`src/rtl/sr_drive_pkg.sv`:
```
// sr_drive_pkg: shared types for the SR flip-flop drive controller.
//   state_e : controller states (IDLE, DRIVE, CHECK, GAP)
//   op_e    : latched command (OP_SET drives s, OP_CLR drives r)
//   max2    : elaboration-time helper for sizing the shared timer
package sr_drive_pkg;

  typedef enum logic [1:0] {
    IDLE  = 2'd0,
    DRIVE = 2'd1,
    CHECK = 2'd2,
    GAP   = 2'd3
  } state_e;

  typedef enum logic {
    OP_CLR = 1'b0,
    OP_SET = 1'b1
  } op_e;

  function automatic int unsigned max2(input int unsigned a, input int unsigned b);
    return (a > b) ? a : b;
  endfunction

endpackage

```
`src/rtl/sr_cyc_timer.sv`:
```
// sr_cyc_timer: loadable down-counter with a terminal-count flag.
//   clk_i      : clock, rising edge
//   rst_ni     : asynchronous active-low reset
//   load_i     : load load_val_i this cycle (takes priority over counting)
//   load_val_i : value to load; done_o rises after load_val_i further cycles
//   done_o     : counter is at zero
module sr_cyc_timer #(
  parameter int unsigned W = 2
) (
  input  logic         clk_i,
  input  logic         rst_ni,
  input  logic         load_i,
  input  logic [W-1:0] load_val_i,
  output logic         done_o
);

  logic [W-1:0] cnt_q, cnt_d;

  always_comb begin
    cnt_d = cnt_q;
    if (load_i)
      cnt_d = load_val_i;
    else if (cnt_q != '0)
      cnt_d = cnt_q - W'(1);
  end

  always_ff @(posedge clk_i or negedge rst_ni) begin
    if (!rst_ni) cnt_q <= '0;
    else         cnt_q <= cnt_d;
  end

  assign done_o = (cnt_q == '0);

endmodule

```
`src/rtl/sr_drive_ctrl.sv`:
```
// sr_drive_ctrl: turns held set/clear requests into timed s/r pulses for an
// SR flip-flop, guaranteeing s_out and r_out are never high together, with a
// minimum idle gap between commands.
// Optional feature macro: SR_VERIFY_EN adds a one-cycle CHECK state that
// compares q_in with the commanded value and sets a sticky err_mismatch.
// Ports:
//   clk          : clock, rising edge
//   reset        : asynchronous active-low reset
//   set_req      : set request, held until req_ack
//   clr_req      : clear request, held until req_ack (wins over set_req)
//   req_ack      : 1-cycle accept pulse
//   conflict     : 1-cycle pulse when both requests were high on accept
//   s_out, r_out : drives to the FF s/r inputs
//   q_in         : FF q feedback (only used with SR_VERIFY_EN)
//   busy         : controller not in IDLE
//   err_mismatch : sticky feedback mismatch flag
//   cmd_cnt      : completed-command counter, wraps
module sr_drive_ctrl
  import sr_drive_pkg::*;
#(
  parameter int unsigned HOLD_CYC = 2,
  parameter int unsigned GAP_CYC  = 1,
  parameter int unsigned CNT_W    = 8
) (
  input  logic             clk,
  input  logic             reset,
  input  logic             set_req,
  input  logic             clr_req,
  output logic             req_ack,
  output logic             conflict,
  output logic             s_out,
  output logic             r_out,
  input  logic             q_in,
  output logic             busy,
  output logic             err_mismatch,
  output logic [CNT_W-1:0] cmd_cnt
);

  // State | meaning
  // IDLE  | waiting for a request; the only state that accepts one
  // DRIVE | s_out or r_out high for HOLD_CYC cycles
  // CHECK | one cycle, outputs low, q_in compared (SR_VERIFY_EN only)
  // GAP   | GAP_CYC cycles with outputs low (skipped when GAP_CYC=0)

  localparam int unsigned TMR_W = $clog2(max2(HOLD_CYC, GAP_CYC) + 1);
  localparam logic [TMR_W-1:0] HOLD_LD = TMR_W'(HOLD_CYC - 1);
  localparam logic [TMR_W-1:0] GAP_LD  = (GAP_CYC > 0) ? TMR_W'(GAP_CYC - 1) : '0;

  state_e           state_q, state_d;
  op_e              op_q;
  logic             ack_q, conflict_q;
  logic [CNT_W-1:0] cnt_q;
  logic             accept;
  logic             tmr_load, tmr_done;
  logic [TMR_W-1:0] tmr_val;

  assign accept = (state_q == IDLE) && (set_req || clr_req);

  sr_cyc_timer #(.W(TMR_W)) u_timer (
    .clk_i      (clk),
    .rst_ni     (reset),
    .load_i     (tmr_load),
    .load_val_i (tmr_val),
    .done_o     (tmr_done)
  );

  always_ff @(posedge clk or negedge reset) begin
    if (!reset) state_q <= IDLE;
    else        state_q <= state_d;
  end

  always_comb begin
    state_d  = state_q;
    tmr_load = 1'b0;
    tmr_val  = '0;
    unique case (state_q)
      IDLE: begin
        if (accept) begin
          state_d  = DRIVE;
          tmr_load = 1'b1;
          tmr_val  = HOLD_LD;
        end
      end
      DRIVE: begin
        if (tmr_done) begin
`ifdef SR_VERIFY_EN
          state_d = CHECK;
`else
          if (GAP_CYC > 0) begin
            state_d  = GAP;
            tmr_load = 1'b1;
            tmr_val  = GAP_LD;
          end else begin
            state_d = IDLE;
          end
`endif
        end
      end
      CHECK: begin
        if (GAP_CYC > 0) begin
          state_d  = GAP;
          tmr_load = 1'b1;
          tmr_val  = GAP_LD;
        end else begin
          state_d = IDLE;
        end
      end
      GAP: begin
        if (tmr_done) state_d = IDLE;
      end
      default: state_d = IDLE;
    endcase
  end

  // Outputs decode straight from the state register, so an async reset
  // drops s_out/r_out immediately; the one-hot op makes both-high impossible.
  always_comb begin
    s_out = (state_q == DRIVE) && (op_q == OP_SET);
    r_out = (state_q == DRIVE) && (op_q == OP_CLR);
    busy  = (state_q != IDLE);
  end

  always_ff @(posedge clk or negedge reset) begin
    if (!reset) begin
      op_q       <= OP_CLR;
      ack_q      <= 1'b0;
      conflict_q <= 1'b0;
      cnt_q      <= '0;
    end else begin
      ack_q      <= accept;
      conflict_q <= accept && set_req && clr_req;
      if (accept)
        op_q <= clr_req ? OP_CLR : OP_SET;
      if ((state_q == DRIVE) && tmr_done)
        cnt_q <= cnt_q + CNT_W'(1);
    end
  end

  assign req_ack  = ack_q;
  assign conflict = conflict_q;
  assign cmd_cnt  = cnt_q;

`ifdef SR_VERIFY_EN
  logic err_q;

  always_ff @(posedge clk or negedge reset) begin
    if (!reset)
      err_q <= 1'b0;
    else if ((state_q == CHECK) && (q_in != logic'(op_q)))
      err_q <= 1'b1;
  end

  assign err_mismatch = err_q;
`else
  logic unused_q_in;
  assign unused_q_in  = q_in;
  assign err_mismatch = 1'b0;
`endif

endmodule
```
`config.mk`:
```
export PLATFORM = ihp-sg13g2
export DESIGN_NAME = sr_drive_ctrl
export DESIGN_NICKNAME = d
export VERILOG_FILES = /design/src/rtl/sr_drive_pkg.sv /design/src/rtl/sr_cyc_timer.sv /design/src/rtl/sr_drive_ctrl.sv
export SDC_FILE = /design/constraint.sdc
export NUM_CORES = 1
export LEC_CHECK = 0
export BUFFER_PORTS_ARGS = -buffer_cell sg13g2_buf_2
export CAP_MARGIN = 20
export CORE_AREA = 25 25 88 91
export DETAILED_ROUTE_END_ITERATION = 16
export DIE_AREA = 0 0 113 116
export SLEW_MARGIN = 10
export SYNTH_ARGS = -nofsm -noshare
export SYNTH_HDL_FRONTEND = slang
export SYNTH_SLANG_ARGS = --single-unit
```
`constraint.sdc`:
```
create_clock -name clk -period 1.2 [get_ports clk]
set_clock_uncertainty 0.2 [all_clocks]
set_input_delay 0.12 -clock clk [delete_from_list [all_inputs] [get_ports clk]]
set_output_delay 0.12 -clock clk [all_outputs]
set_load 0.05 [all_outputs]
```
==> results by group, run 1 <==
Place
  – GPL Wtd Cong: 0.502
  – Inst Count DP: 79
  – Post-DP HPWL: 1640 um
  – DP Area: 0.00135 sq mm
  – Setup slack at placement: 66.2 ps
  – I/O Buffers: 16

Critical path
  – Crit path DAT: 790 ps
  – Endpoint class of the critical path: output pin
  – CP startpoint kind: flip-flop
  – CP Data Required Time: 880 ps
  – Crit Path Class: reg2out
  – Crit Path Max Fanout: 5

Floorplan
  – Die X: 113 um
  – Die H: 116 um
  – I/O Pins: 19
  – # rows: 17
  – Die footprint: 0.0131 sq mm
  – Core region area: 0.00401 sq mm
  – Initial Utilization: 0.296
  – # Taps: 0

Yosys
  – Synth area leader: dfrbpq_1
  – Post-synthesis cell count: 61
  – Yosys reg bits: 15
  – Synth warn: 1
  – Syn_nets: 66
  – Top cells by area, synth: dfrbpq_1 62%, xnor2_1 6.1%, xor2_1 4.9%
  – Count of cell types in the netlist: 19
  – Synth top area share: 0.618
  – Mean Syn Cell Area: 19.5 sq um
  – Post-Synthesis Cell Area: 0.00119 sq mm
  – Sequential area share after synthesis: 0.618

Timing
  – Max Freq: 902 MHz
  – Hold Slack: 83.0 ps
  – TNS Setup: 0 ps
  – Fin. Hold Viols: 0
  – Tcrit/Tclk final: 0.924
  – Worst Tran Pin Value: 169 ps
  – Final WS setup: 91.4 ps
  – Tmin final: 1110 ps
  – Slew headroom: 0.933
  – Max-fanout violation count: 0
  – Max Slew Vio Count: 0
  – Setup violators final: 0

Routing
  – DRT Pass-1 Iters: 4
  – Antenna Nets Post-Route: 0
  – Total vias in the final route: 493
  – WL/cell: 24.0 um
  – Routed vias/inst: 5.48
  – # DRC: 0
  – Final wirelength: 2160 um
  – Initial DRC count: 31

Hold path
  – Hold crit path type: reg2reg

Cells and area
  – Post-route cell area: 0.00149 sq mm
  – Commonest cells after routing, fill and taps aside: 21 x buf_2, 13 x dfrbpq_1, 5 x nor2_1, 5 x xnor2_1
  – Final cell count without fillers: 90
  – Ant diodes: 0
  – Area growth, synth to finish: 25.6%
  – Commonest non-fill, non-tap cell in the layout: buf_2
  – Final Util: 0.372
  – Layout cell share with drive strength beyond 1: 0.311
  – Nets: 96

GRT
  – Total Routing Usage GR: 0.0265
  – First-pass GRT wire length: 3480 um
  – Initial antenna violation count: 0
  – Overflow after GRT: 0
  – Number of global-route vias before repair: 539
  – Largest net degree at the start of global routing: 9

CTS
  – CTS tree: done
  – Inserted Clock Buffers: 5
  – Max Buffers Root-to-Sink: 2
  – Clock Sinks: 15
  – CTS root buf: buf_2
  – Worst skew pair latency: 180 ps
  – Clock transition at path regs: 50 ps
  – CTS H-Tree Depth: 2

Power
  – NetSw: 0.663 mW
  – Pleak: 162 nW
  – Clock Power Share: 0.101
  – Register share of total power: 0.532
  – P_int: 1.27 mW
  – Peak VDD IR: 6720 uV
  – Combinational share of power: 0.368
  – Pwr Density: 1290 mW/mm^2
  – Sw frac: 0.343
  – Final total power: 1.93 mW

Run
  – Max-cap violations: 0

Status
  – Status: complete, no violations
-- cells by family (layout without fill, tap and decap cells) --
family | count (synthesis) | in the layout | share of synthesized area
other cells | 1 | 1 | 0.00611
buf+inv | 4 | 33 | 0.0198
xor+xnor | 9 | 9 | 0.110
simple gates | 27 | 27 | 0.205
compound gates | 5 | 5 | 0.0412
flops | 15 | 15 | 0.618
-- state kept, by name, summed over array words and instances (netlist names) --
register and flops:
u_timer.cnt_q 2, op_q 1, state_q 2, cmd_cnt 8, req_ack 1, conflict 1
-- worst paths after layout --
path | start | endpoint | slack [ps] | cells past startpoint
max in group asynchronous | reset | cmd_cnt[0] | 240 | 3
worst max-delay path | state_q[0] | s_out | 90 | 3
worst max register to register | cmd_cnt[0] | cmd_cnt[6] | 130 | 4
worst min-delay path | cmd_cnt[7] | cmd_cnt[7] | 80 | 1
min in group asynchronous | reset | op_q | 360 | 2
worst min register to register | cmd_cnt[7] | cmd_cnt[7] | 80 | 1
-- critical path, cell delays in order, from the launching register on --
cell      delay (ps)
dfrbpq_1         240
nor2b_2          140
and2_1            90
buf_2            140
-- cell usage after synthesis --
master,count
inv_1,3
dfrbpq_1,15
xor2_1,4
nor2b_1,1
tielo,1
nand4_1,3
and2_1,2
a22oi_1,2
or2_1,2
nand3_1,2
xnor2_1,5
nor3_1,1
a21oi_1,3
and3_1,1
nand2_1,3
nand2b_1,3
nor2_1,6
buf_1,1
nor4_1,3
-- power by group through the flow --
stage / clock, mW / combinational [mW] / sequential, mW
finish: 0.195 / 0.711 / 1.03
CTS: 0.201 / 0.695 / 1.02
global placement: 0 / 0.673 / 1.02
floorplan: 0 / 0.299 / 1.20
global route: 0.228 / 0.779 / 1.05
detailed placement: 0 / 0.683 / 1.03
-- per-layer routing --
layer,wire (um),global-route usage,vias up
Metal5,0,0,-
Metal4,18,0,0
Metal3,1050,0.0465,4
Metal2,1090,0.0608,217
Metal1,-,-,272
-- cell type report --
class / count / area, sq um
tie cells: 1 / 7.26
multi-input cells: 41 / 435
clock buffers: 5 / 45.4
inverters: 3 / 16.3
fillers: 265 / 2520
flip-flops and latches: 15 / 738
repair buffers: 24 / 245
clock inverters: 1 / 5.44
-- timing repair --
action | CTS | global route
setup endpoints to repair | 1 | 6
pin swaps | 0 | 1
hold buffers | 3 | 0
setup buffers | 0 | 2
hold endpoints to repair | 10 | 0
resized for setup | 1 | 4
No activity file was read; power rests on OpenSTA's default activity.
==> run 2: changes to the inputs <==
clock period = 1.31 ns   (was 1.2 ns; I/O delays follow)
==> results by group, run 2 (synthesis gave the netlist of run 1 again) <==
Power
  – Peak VDD IR: 4450 uV (-34%)
  – NetSw: 0.598 mW (-9.8%)
  – Combinational share of power: 0.361 (-0.007)
  – Register share of total power: 0.537 (+0.005)
  – Pleak: 165 nW (+1.4%)
  – P_int: 1.15 mW (-9.5%)
  – Pwr Density: 1190 mW/mm^2 (-7.8%)
  – Sw frac: 0.343 (-0.000618)
  – Final total power: 1.75 mW (-9.6%)
  – Clock Power Share: 0.102 (about the same)

Hold path
  – Hold crit path type: reg2reg
  – WHS Path Cells: 1 (unchanged)
  – Start point of the worst min-delay path: cmd_cnt[7]
  – Worst hold endpoint: cmd_cnt[7]

Critical path
  – Crit Path Max Fanout: 5 (unchanged)
  – Crit path DAT: 910 ps (+120 ps)
  – CP top delay family: simple AND/OR/NAND/NOR gates
  – Reg2Reg Depth: 4 (unchanged)
  – Sequence of cells on the critical path: nor2b_1, and2_1, buf_2
  – Worst path bufs/invs: 1 (unchanged)
  – Crit Path Class: reg2out
  – Worst path max stage delay: 230 ps (about the same)
  – Endpoint class of the critical path: output pin
  – Slowest CP cell: dfrbpq_1
  – RR Startpoint: state_q[1]
  – CP startpoint kind: flip-flop
  – CP Data Required Time: 980 ps (+100 ps)
  – R2r setup slk: 140 ps (about the same)
  – Reg-to-Reg End: op_q

Timing
  – Max Slew Vio Count: 0 (unchanged)
  – Setup violators final: 0 (unchanged)
  – Slew headroom: 0.907 (-0.0255)
  – Fin. Hold Viols: 0 (unchanged)
  – TNS Setup: 0 ps (unchanged)
  – Final WS setup: 68.4 ps (-23.0 ps)
  – Tmin final: 1240 ps
  – Tcrit/Tclk final: 0.948
  – Worst Tran Pin Value: 233 ps (+64.0 ps)
  – Max-fanout violation count: 0 (unchanged)
  – Max Freq: 805 MHz
  – RSZ-0062 raised after global routing: true

Floorplan
  – Die H: 116 um (unchanged)
  – Die X: 113 um (unchanged)
  – # Taps: 0 (unchanged)
  – Initial Utilization: 0.296 (unchanged)
  – Die footprint: 0.0131 sq mm (unchanged)
  – I/O Pins: 19 (unchanged)
  – Core region area: 0.00401 sq mm (unchanged)
  – # rows: 17 (unchanged)

GRT
  – Largest net degree at the start of global routing: 9 (unchanged)
  – Initial antenna violation count: 0 (unchanged)
  – Overflow after GRT: 0 (unchanged)
  – Total Routing Usage GR: 0.0260 (-0.000548)
  – Number of global-route vias before repair: 529 (-1.9%)
  – First-pass GRT wire length: 3430 um (-1.6%)

Place
  – I/O Buffers: 16 (unchanged)
  – GPL Wtd Cong: 0.499 (-0.58%)
  – Post-DP HPWL: 1610 um (-1.6%)
  – Setup slack at placement: 164 ps (+98.2 ps)

Cells and area
  – Area growth, synth to finish: 23.2%
  – Ant diodes: 0 (unchanged)
  – Commonest non-fill, non-tap cell in the layout: buf_2
  – Nets: 94 (-2.1%)
  – Flip-flop count of the largest register after layout: 8 (unchanged)
  – Layout filler cell count: 270 (+1.9%)
  – Commonest cells after routing, fill and taps aside: 22 x buf_2, 14 x dfrbpq_1, 5 x nor2_1, 5 x xnor2_1
  – Layout cell share with drive strength beyond 1: 0.273 (-0.0384)

Run
  – Max-cap violations: 0 (unchanged)

CTS
  – CTS H-Tree Depth: 2 (unchanged)
  – CTS root buf: buf_2
  – Clock Sinks: 15 (unchanged)
  – Clock transition at path regs: 50 ps (about the same)
  – Max Buffers Root-to-Sink: 2 (unchanged)
  – Worst skew pair latency: 180 ps (about the same)
  – CTS tree: done
  – Inserted Clock Buffers: 5 (unchanged)

Routing
  – Final wirelength: 2080 um (-3.8%)
  – DRT Pass-1 Iters: 2 (-2)
  – WL/cell: 23.6 um (-1.7%)
  – Routed vias/inst: 5.43 (-0.84%)
  – Metal2 Wirelength: 1020 um (-6.5%)
  – Metal3 routed WL: 1060 um (+0.67%)
  – Antenna Nets Post-Route: 0 (unchanged)
  – DR top layer: Metal3
  – Metal4 WL: 0 um (-100%)
  – Total vias in the final route: 478 (-3.0%)
  – Initial DRC count: 36 (+16%)
  – # DRC: 0 (unchanged)

Status
  – Status: complete, no violations
==> run 2: changes by cell type in the layout (fill, tap and decap cells not counted), sizes merged <==
cell,before,now
buf,26,23
dlygate4sd3,3,4
==> run 2: area by class of cell <==
cell class	count	area (sq um)	area share
clock buffer	5	45.4	0.0310
multi-input combinational	41	426	0.291
inverter	3	16.3	0.0112
timing repair buffer	22	227	0.155
clock inverter	1	5.44	0.00372
sequential	15	737	0.503
tie	1	7.26	0.00496
==> run 2: worst reg2reg max path, stage by stage (launching register included) <==
cell and delay [ps]:
dfrbpq_2 220, nor2_2 110, a21oi_1 90, a21oi_1 70
dlygate4sd3_1 370
==> run 2: power groups by stage <==
stage	Combinational, mW	Clock [mW]	Sequential, mW
final	0.631	0.178	0.938
after global routing	0.690	0.207	0.955
after CTS	0.641	0.184	0.934
after detailed placement	0.612	0	0.942
after global placement	0.605	0	0.938
after floorplan	0.274	0	1.09
==> run 2: timing repair <==
item | 4_1_cts | 5_1_grt
setup endpoints to repair | 0 | 2
setup buffers | 0 | 0
resized for setup | 0 | 2
hold buffers | 4 | 0
endpoints found under the hold margin | 5 | 0
==> run 2: routing by layer <==
metal | vias up | global-route usage
Metal3 | 0 | 0.0470
Metal2 | 209 | 0.0577
Metal4 | 0 | 0
Metal1 | 269 | -
Metal5 | - | 0
==> run 2: stage by stage <==
| stage | hold slack [ps] | instances | util | cell area [sq um] |
|---|---|---|---|---|
| 2_1_floorplan | 2.63 | 61 | - | 1190 |
| 3_3_place_gp | 67.0 | 78 | 0.335 | 1340 |
| 3_5_place_dp | 68.4 | 78 | 0.335 | 1340 |
| 4_1_cts | 81.4 | 88 | 0.364 | 1460 |
| 5_1_grt | 86.9 | 88 | 0.365 | 1460 |
| 6_report | 79.1 | 88 | 0.365 | 1460 |
==> run 2: how the worst max path moves through the flow <==
stage	startpoint	end	slack (ps)	cells past startpoint
floorplan	cmd_cnt[0]	cmd_cnt[6]	90	3
global placement	cmd_cnt[1]	cmd_cnt[6]	180	3
detailed placement	cmd_cnt[2]	cmd_cnt[6]	160	3
CTS	state_q[1]	op_q	20	4
global route	state_q[0]	s_out	-20	3
finish	state_q[0]	s_out	70	3
==> run 3: changes to the inputs <==
==> constraint.sdc (replaced) <==
create_clock -name clk -period 1.31 [get_ports clk]
set_clock_uncertainty 0.2 [all_clocks]
set_input_delay 0.262 -clock clk [delete_from_list [all_inputs] [get_ports clk]]
set_output_delay 0.262 -clock clk [all_outputs]
set_load 0.05 [all_outputs]
==> results by group, run 3 (synthesis gave the netlist of run 1 again) <==
Timing
  – RSZ-0062 raised after global routing: false
  – Max Freq: 814 MHz (+1.1%)
  – Tcrit/Tclk final: 0.937 (-0.0105)
  – Tmin final: 1230 ps (-13.8 ps)
  – Slew headroom: 0.909 (+0.00149)
  – TNS Setup: 0 ps (unchanged)
  – Max Slew Vio Count: 0 (unchanged)
  – Setup violators final: 0 (unchanged)
  – Hold Slack: 33.4 ps (-45.7 ps)
  – Worst Tran Pin Value: 229 ps (-3.73 ps)
  – Final WS setup: 82.1 ps (+13.8 ps)
  – Max-fanout violation count: 0 (unchanged)
  – Fin. Hold Viols: 0 (unchanged)

Power
  – Pleak: 164 nW (about the same)
  – Pwr Density: 1230 mW/mm^2 (+2.8%)
  – Peak VDD IR: 13800 uV (+210%)
  – Final total power: 1.76 mW (+0.55%)

CTS
  – CTS root buf: buf_2
  – Clock Sinks: 15 (unchanged)
  – Clock transition at path regs: 50 ps (about the same)
  – Max Buffers Root-to-Sink: 2 (unchanged)
  – Worst skew pair latency: 180 ps (about the same)
  – CTS tree: done
  – CTS H-Tree Depth: 2 (unchanged)
  – Inserted Clock Buffers: 5 (unchanged)

Place
  – GPL Wtd Cong: 0.503 (+0.80%)
  – I/O Buffers: 16 (unchanged)
  – Setup slack at placement: 167 ps (+2.55 ps)
  – Post-DP HPWL: 1640 um (+1.9%)
  – Inst Count DP: 80 (+2.6%)

Cells and area
  – Flip-flop count of the largest register after layout: 8 (unchanged)
  – Nets: 93 (-1.1%)
  – Layout filler cell count: 273 (+1.1%)
  – Area growth, synth to finish: 20.5%
  – Ant diodes: 0 (unchanged)
  – Final cell count without fillers: 87 (-1.1%)
  – Commonest non-fill, non-tap cell in the layout: buf_2
  – Commonest cells after routing, fill and taps aside: 20 x buf_2, 14 x dfrbpq_1, 6 x nor2_1
  – Layout cell share with drive strength beyond 1: 0.276 (+0.00313)

Floorplan
  – I/O Pins: 19 (unchanged)
  – # rows: 17 (unchanged)
  – Initial Utilization: 0.296 (unchanged)
  – Die footprint: 0.0131 sq mm (unchanged)
  – Die X: 113 um (unchanged)
  – Core region area: 0.00401 sq mm (unchanged)
  – # Taps: 0 (unchanged)
  – Die H: 116 um (unchanged)

Critical path
  – Endpoint class of the critical path: output pin
  – CP Data Required Time: 850 ps (-130 ps)
  – Crit Path Max Fanout: 5 (unchanged)
  – Crit Path Class: reg2out
  – Crit path DAT: 770 ps (-140 ps)
  – CP startpoint kind: flip-flop

GRT
  – Metal4 Track Usage GR: 0 (unchanged)
  – Grt Metal2 use: 0.0633 (+0.00563)
  – Largest net degree at the start of global routing: 9 (unchanged)
  – Initial antenna violation count: 0 (unchanged)
  – Layer with the highest usage: Metal2
  – Total Routing Usage GR: 0.0271 (+0.00110)
  – Overflow after GRT: 0 (unchanged)
  – GRT Metal3 Usage: 0.0465 (-0.000560)
  – First-pass GRT wire length: 3540 um (+3.2%)
  – Number of global-route vias before repair: 542 (+2.5%)

Hold path
  – Hold crit path type: in2reg

Routing
  – WL/cell: 24.7 um (+4.6%)
  – Routed vias/inst: 5.62 (+3.5%)
  – Total vias in the final route: 489 (+2.3%)
  – Final wirelength: 2150 um (+3.4%)
  – DRT Pass-1 Iters: 4 (+2)
  – Antenna Nets Post-Route: 0 (unchanged)
  – # DRC: 0 (unchanged)
  – Initial DRC count: 37 (+2.8%)

Status
  – Status: complete, no violations

Run
  – Max-cap violations: 0 (unchanged)
## run 3: cell count changes in the layout (fill, tap and decap cells not counted), sizes merged
| cell | before | now |
|---|---|---|
| dlygate4sd3 | 4 | 0 |
| buf | 23 | 26 |
## run 3: what timing repair did
| item | in CTS | in global routing |
|---|---|---|
| setup buffers | 1 | 0 |
| resized for setup | 0 | 4 |
| gates cloned | 0 | 0 |
| setup endpoints to repair | 1 | 2 |
| hold buffers | 0 | 0 |
## run 3: power by group
part           switching, mW  total, mW  internal, mW
clock                  0.102      0.180        0.0775
sequential            0.0920      0.937         0.845
combinational          0.411      0.640         0.229
total                  0.605       1.76          1.15
## run 3: metal layers
| layer | part of all wire | vias up | wire, um |
|---|---|---|---|
| Metal5 | 0 | - | 0 |
| Metal4 | 0.0023 | 0 | 5 |
| Metal3 | 0.49 | 2 | 1060 |
| Metal2 | 0.50 | 219 | 1080 |
| Metal1 | - | 268 | - |
## run 3: path summary, 6_finish.rpt
check	from	to	slack, ps	cells after the start
worst max-delay path	state_q[0]	s_out	80	3
worst min-delay path	clr_req	op_q	30	2
worst max register to register	cmd_cnt[1]	cmd_cnt[6]	160	3
worst min register to register	cmd_cnt[7]	cmd_cnt[7]	80	1
max in group asynchronous	reset	cmd_cnt[3]	590	2
min in group asynchronous	reset	state_q[1]	120	1
## run 3: metrics by stage
stage,instance area (sq um),util
finish,1430,0.357
global route,1430,0.357
CTS,1420,0.353
detailed placement,1360,0.338
global placement,1360,0.338
floorplan,1190,-
## run 3: cell type report
type	count	area [sq um]	area share
flip-flops and latches	15	737	0.515
multi-input cells	41	426	0.298
repair buffers	21	194	0.136
clock buffers	5	45.4	0.0317
inverters	3	16.3	0.0114
tie cells	1	7.26	0.00507
clock inverters	1	5.44	0.00380
## run 3: critical path, stage by stage, from the launching register on
cell	delay [ps]
dfrbpq_1	220
nor2b_2	140
and2_1	100
buf_4	120
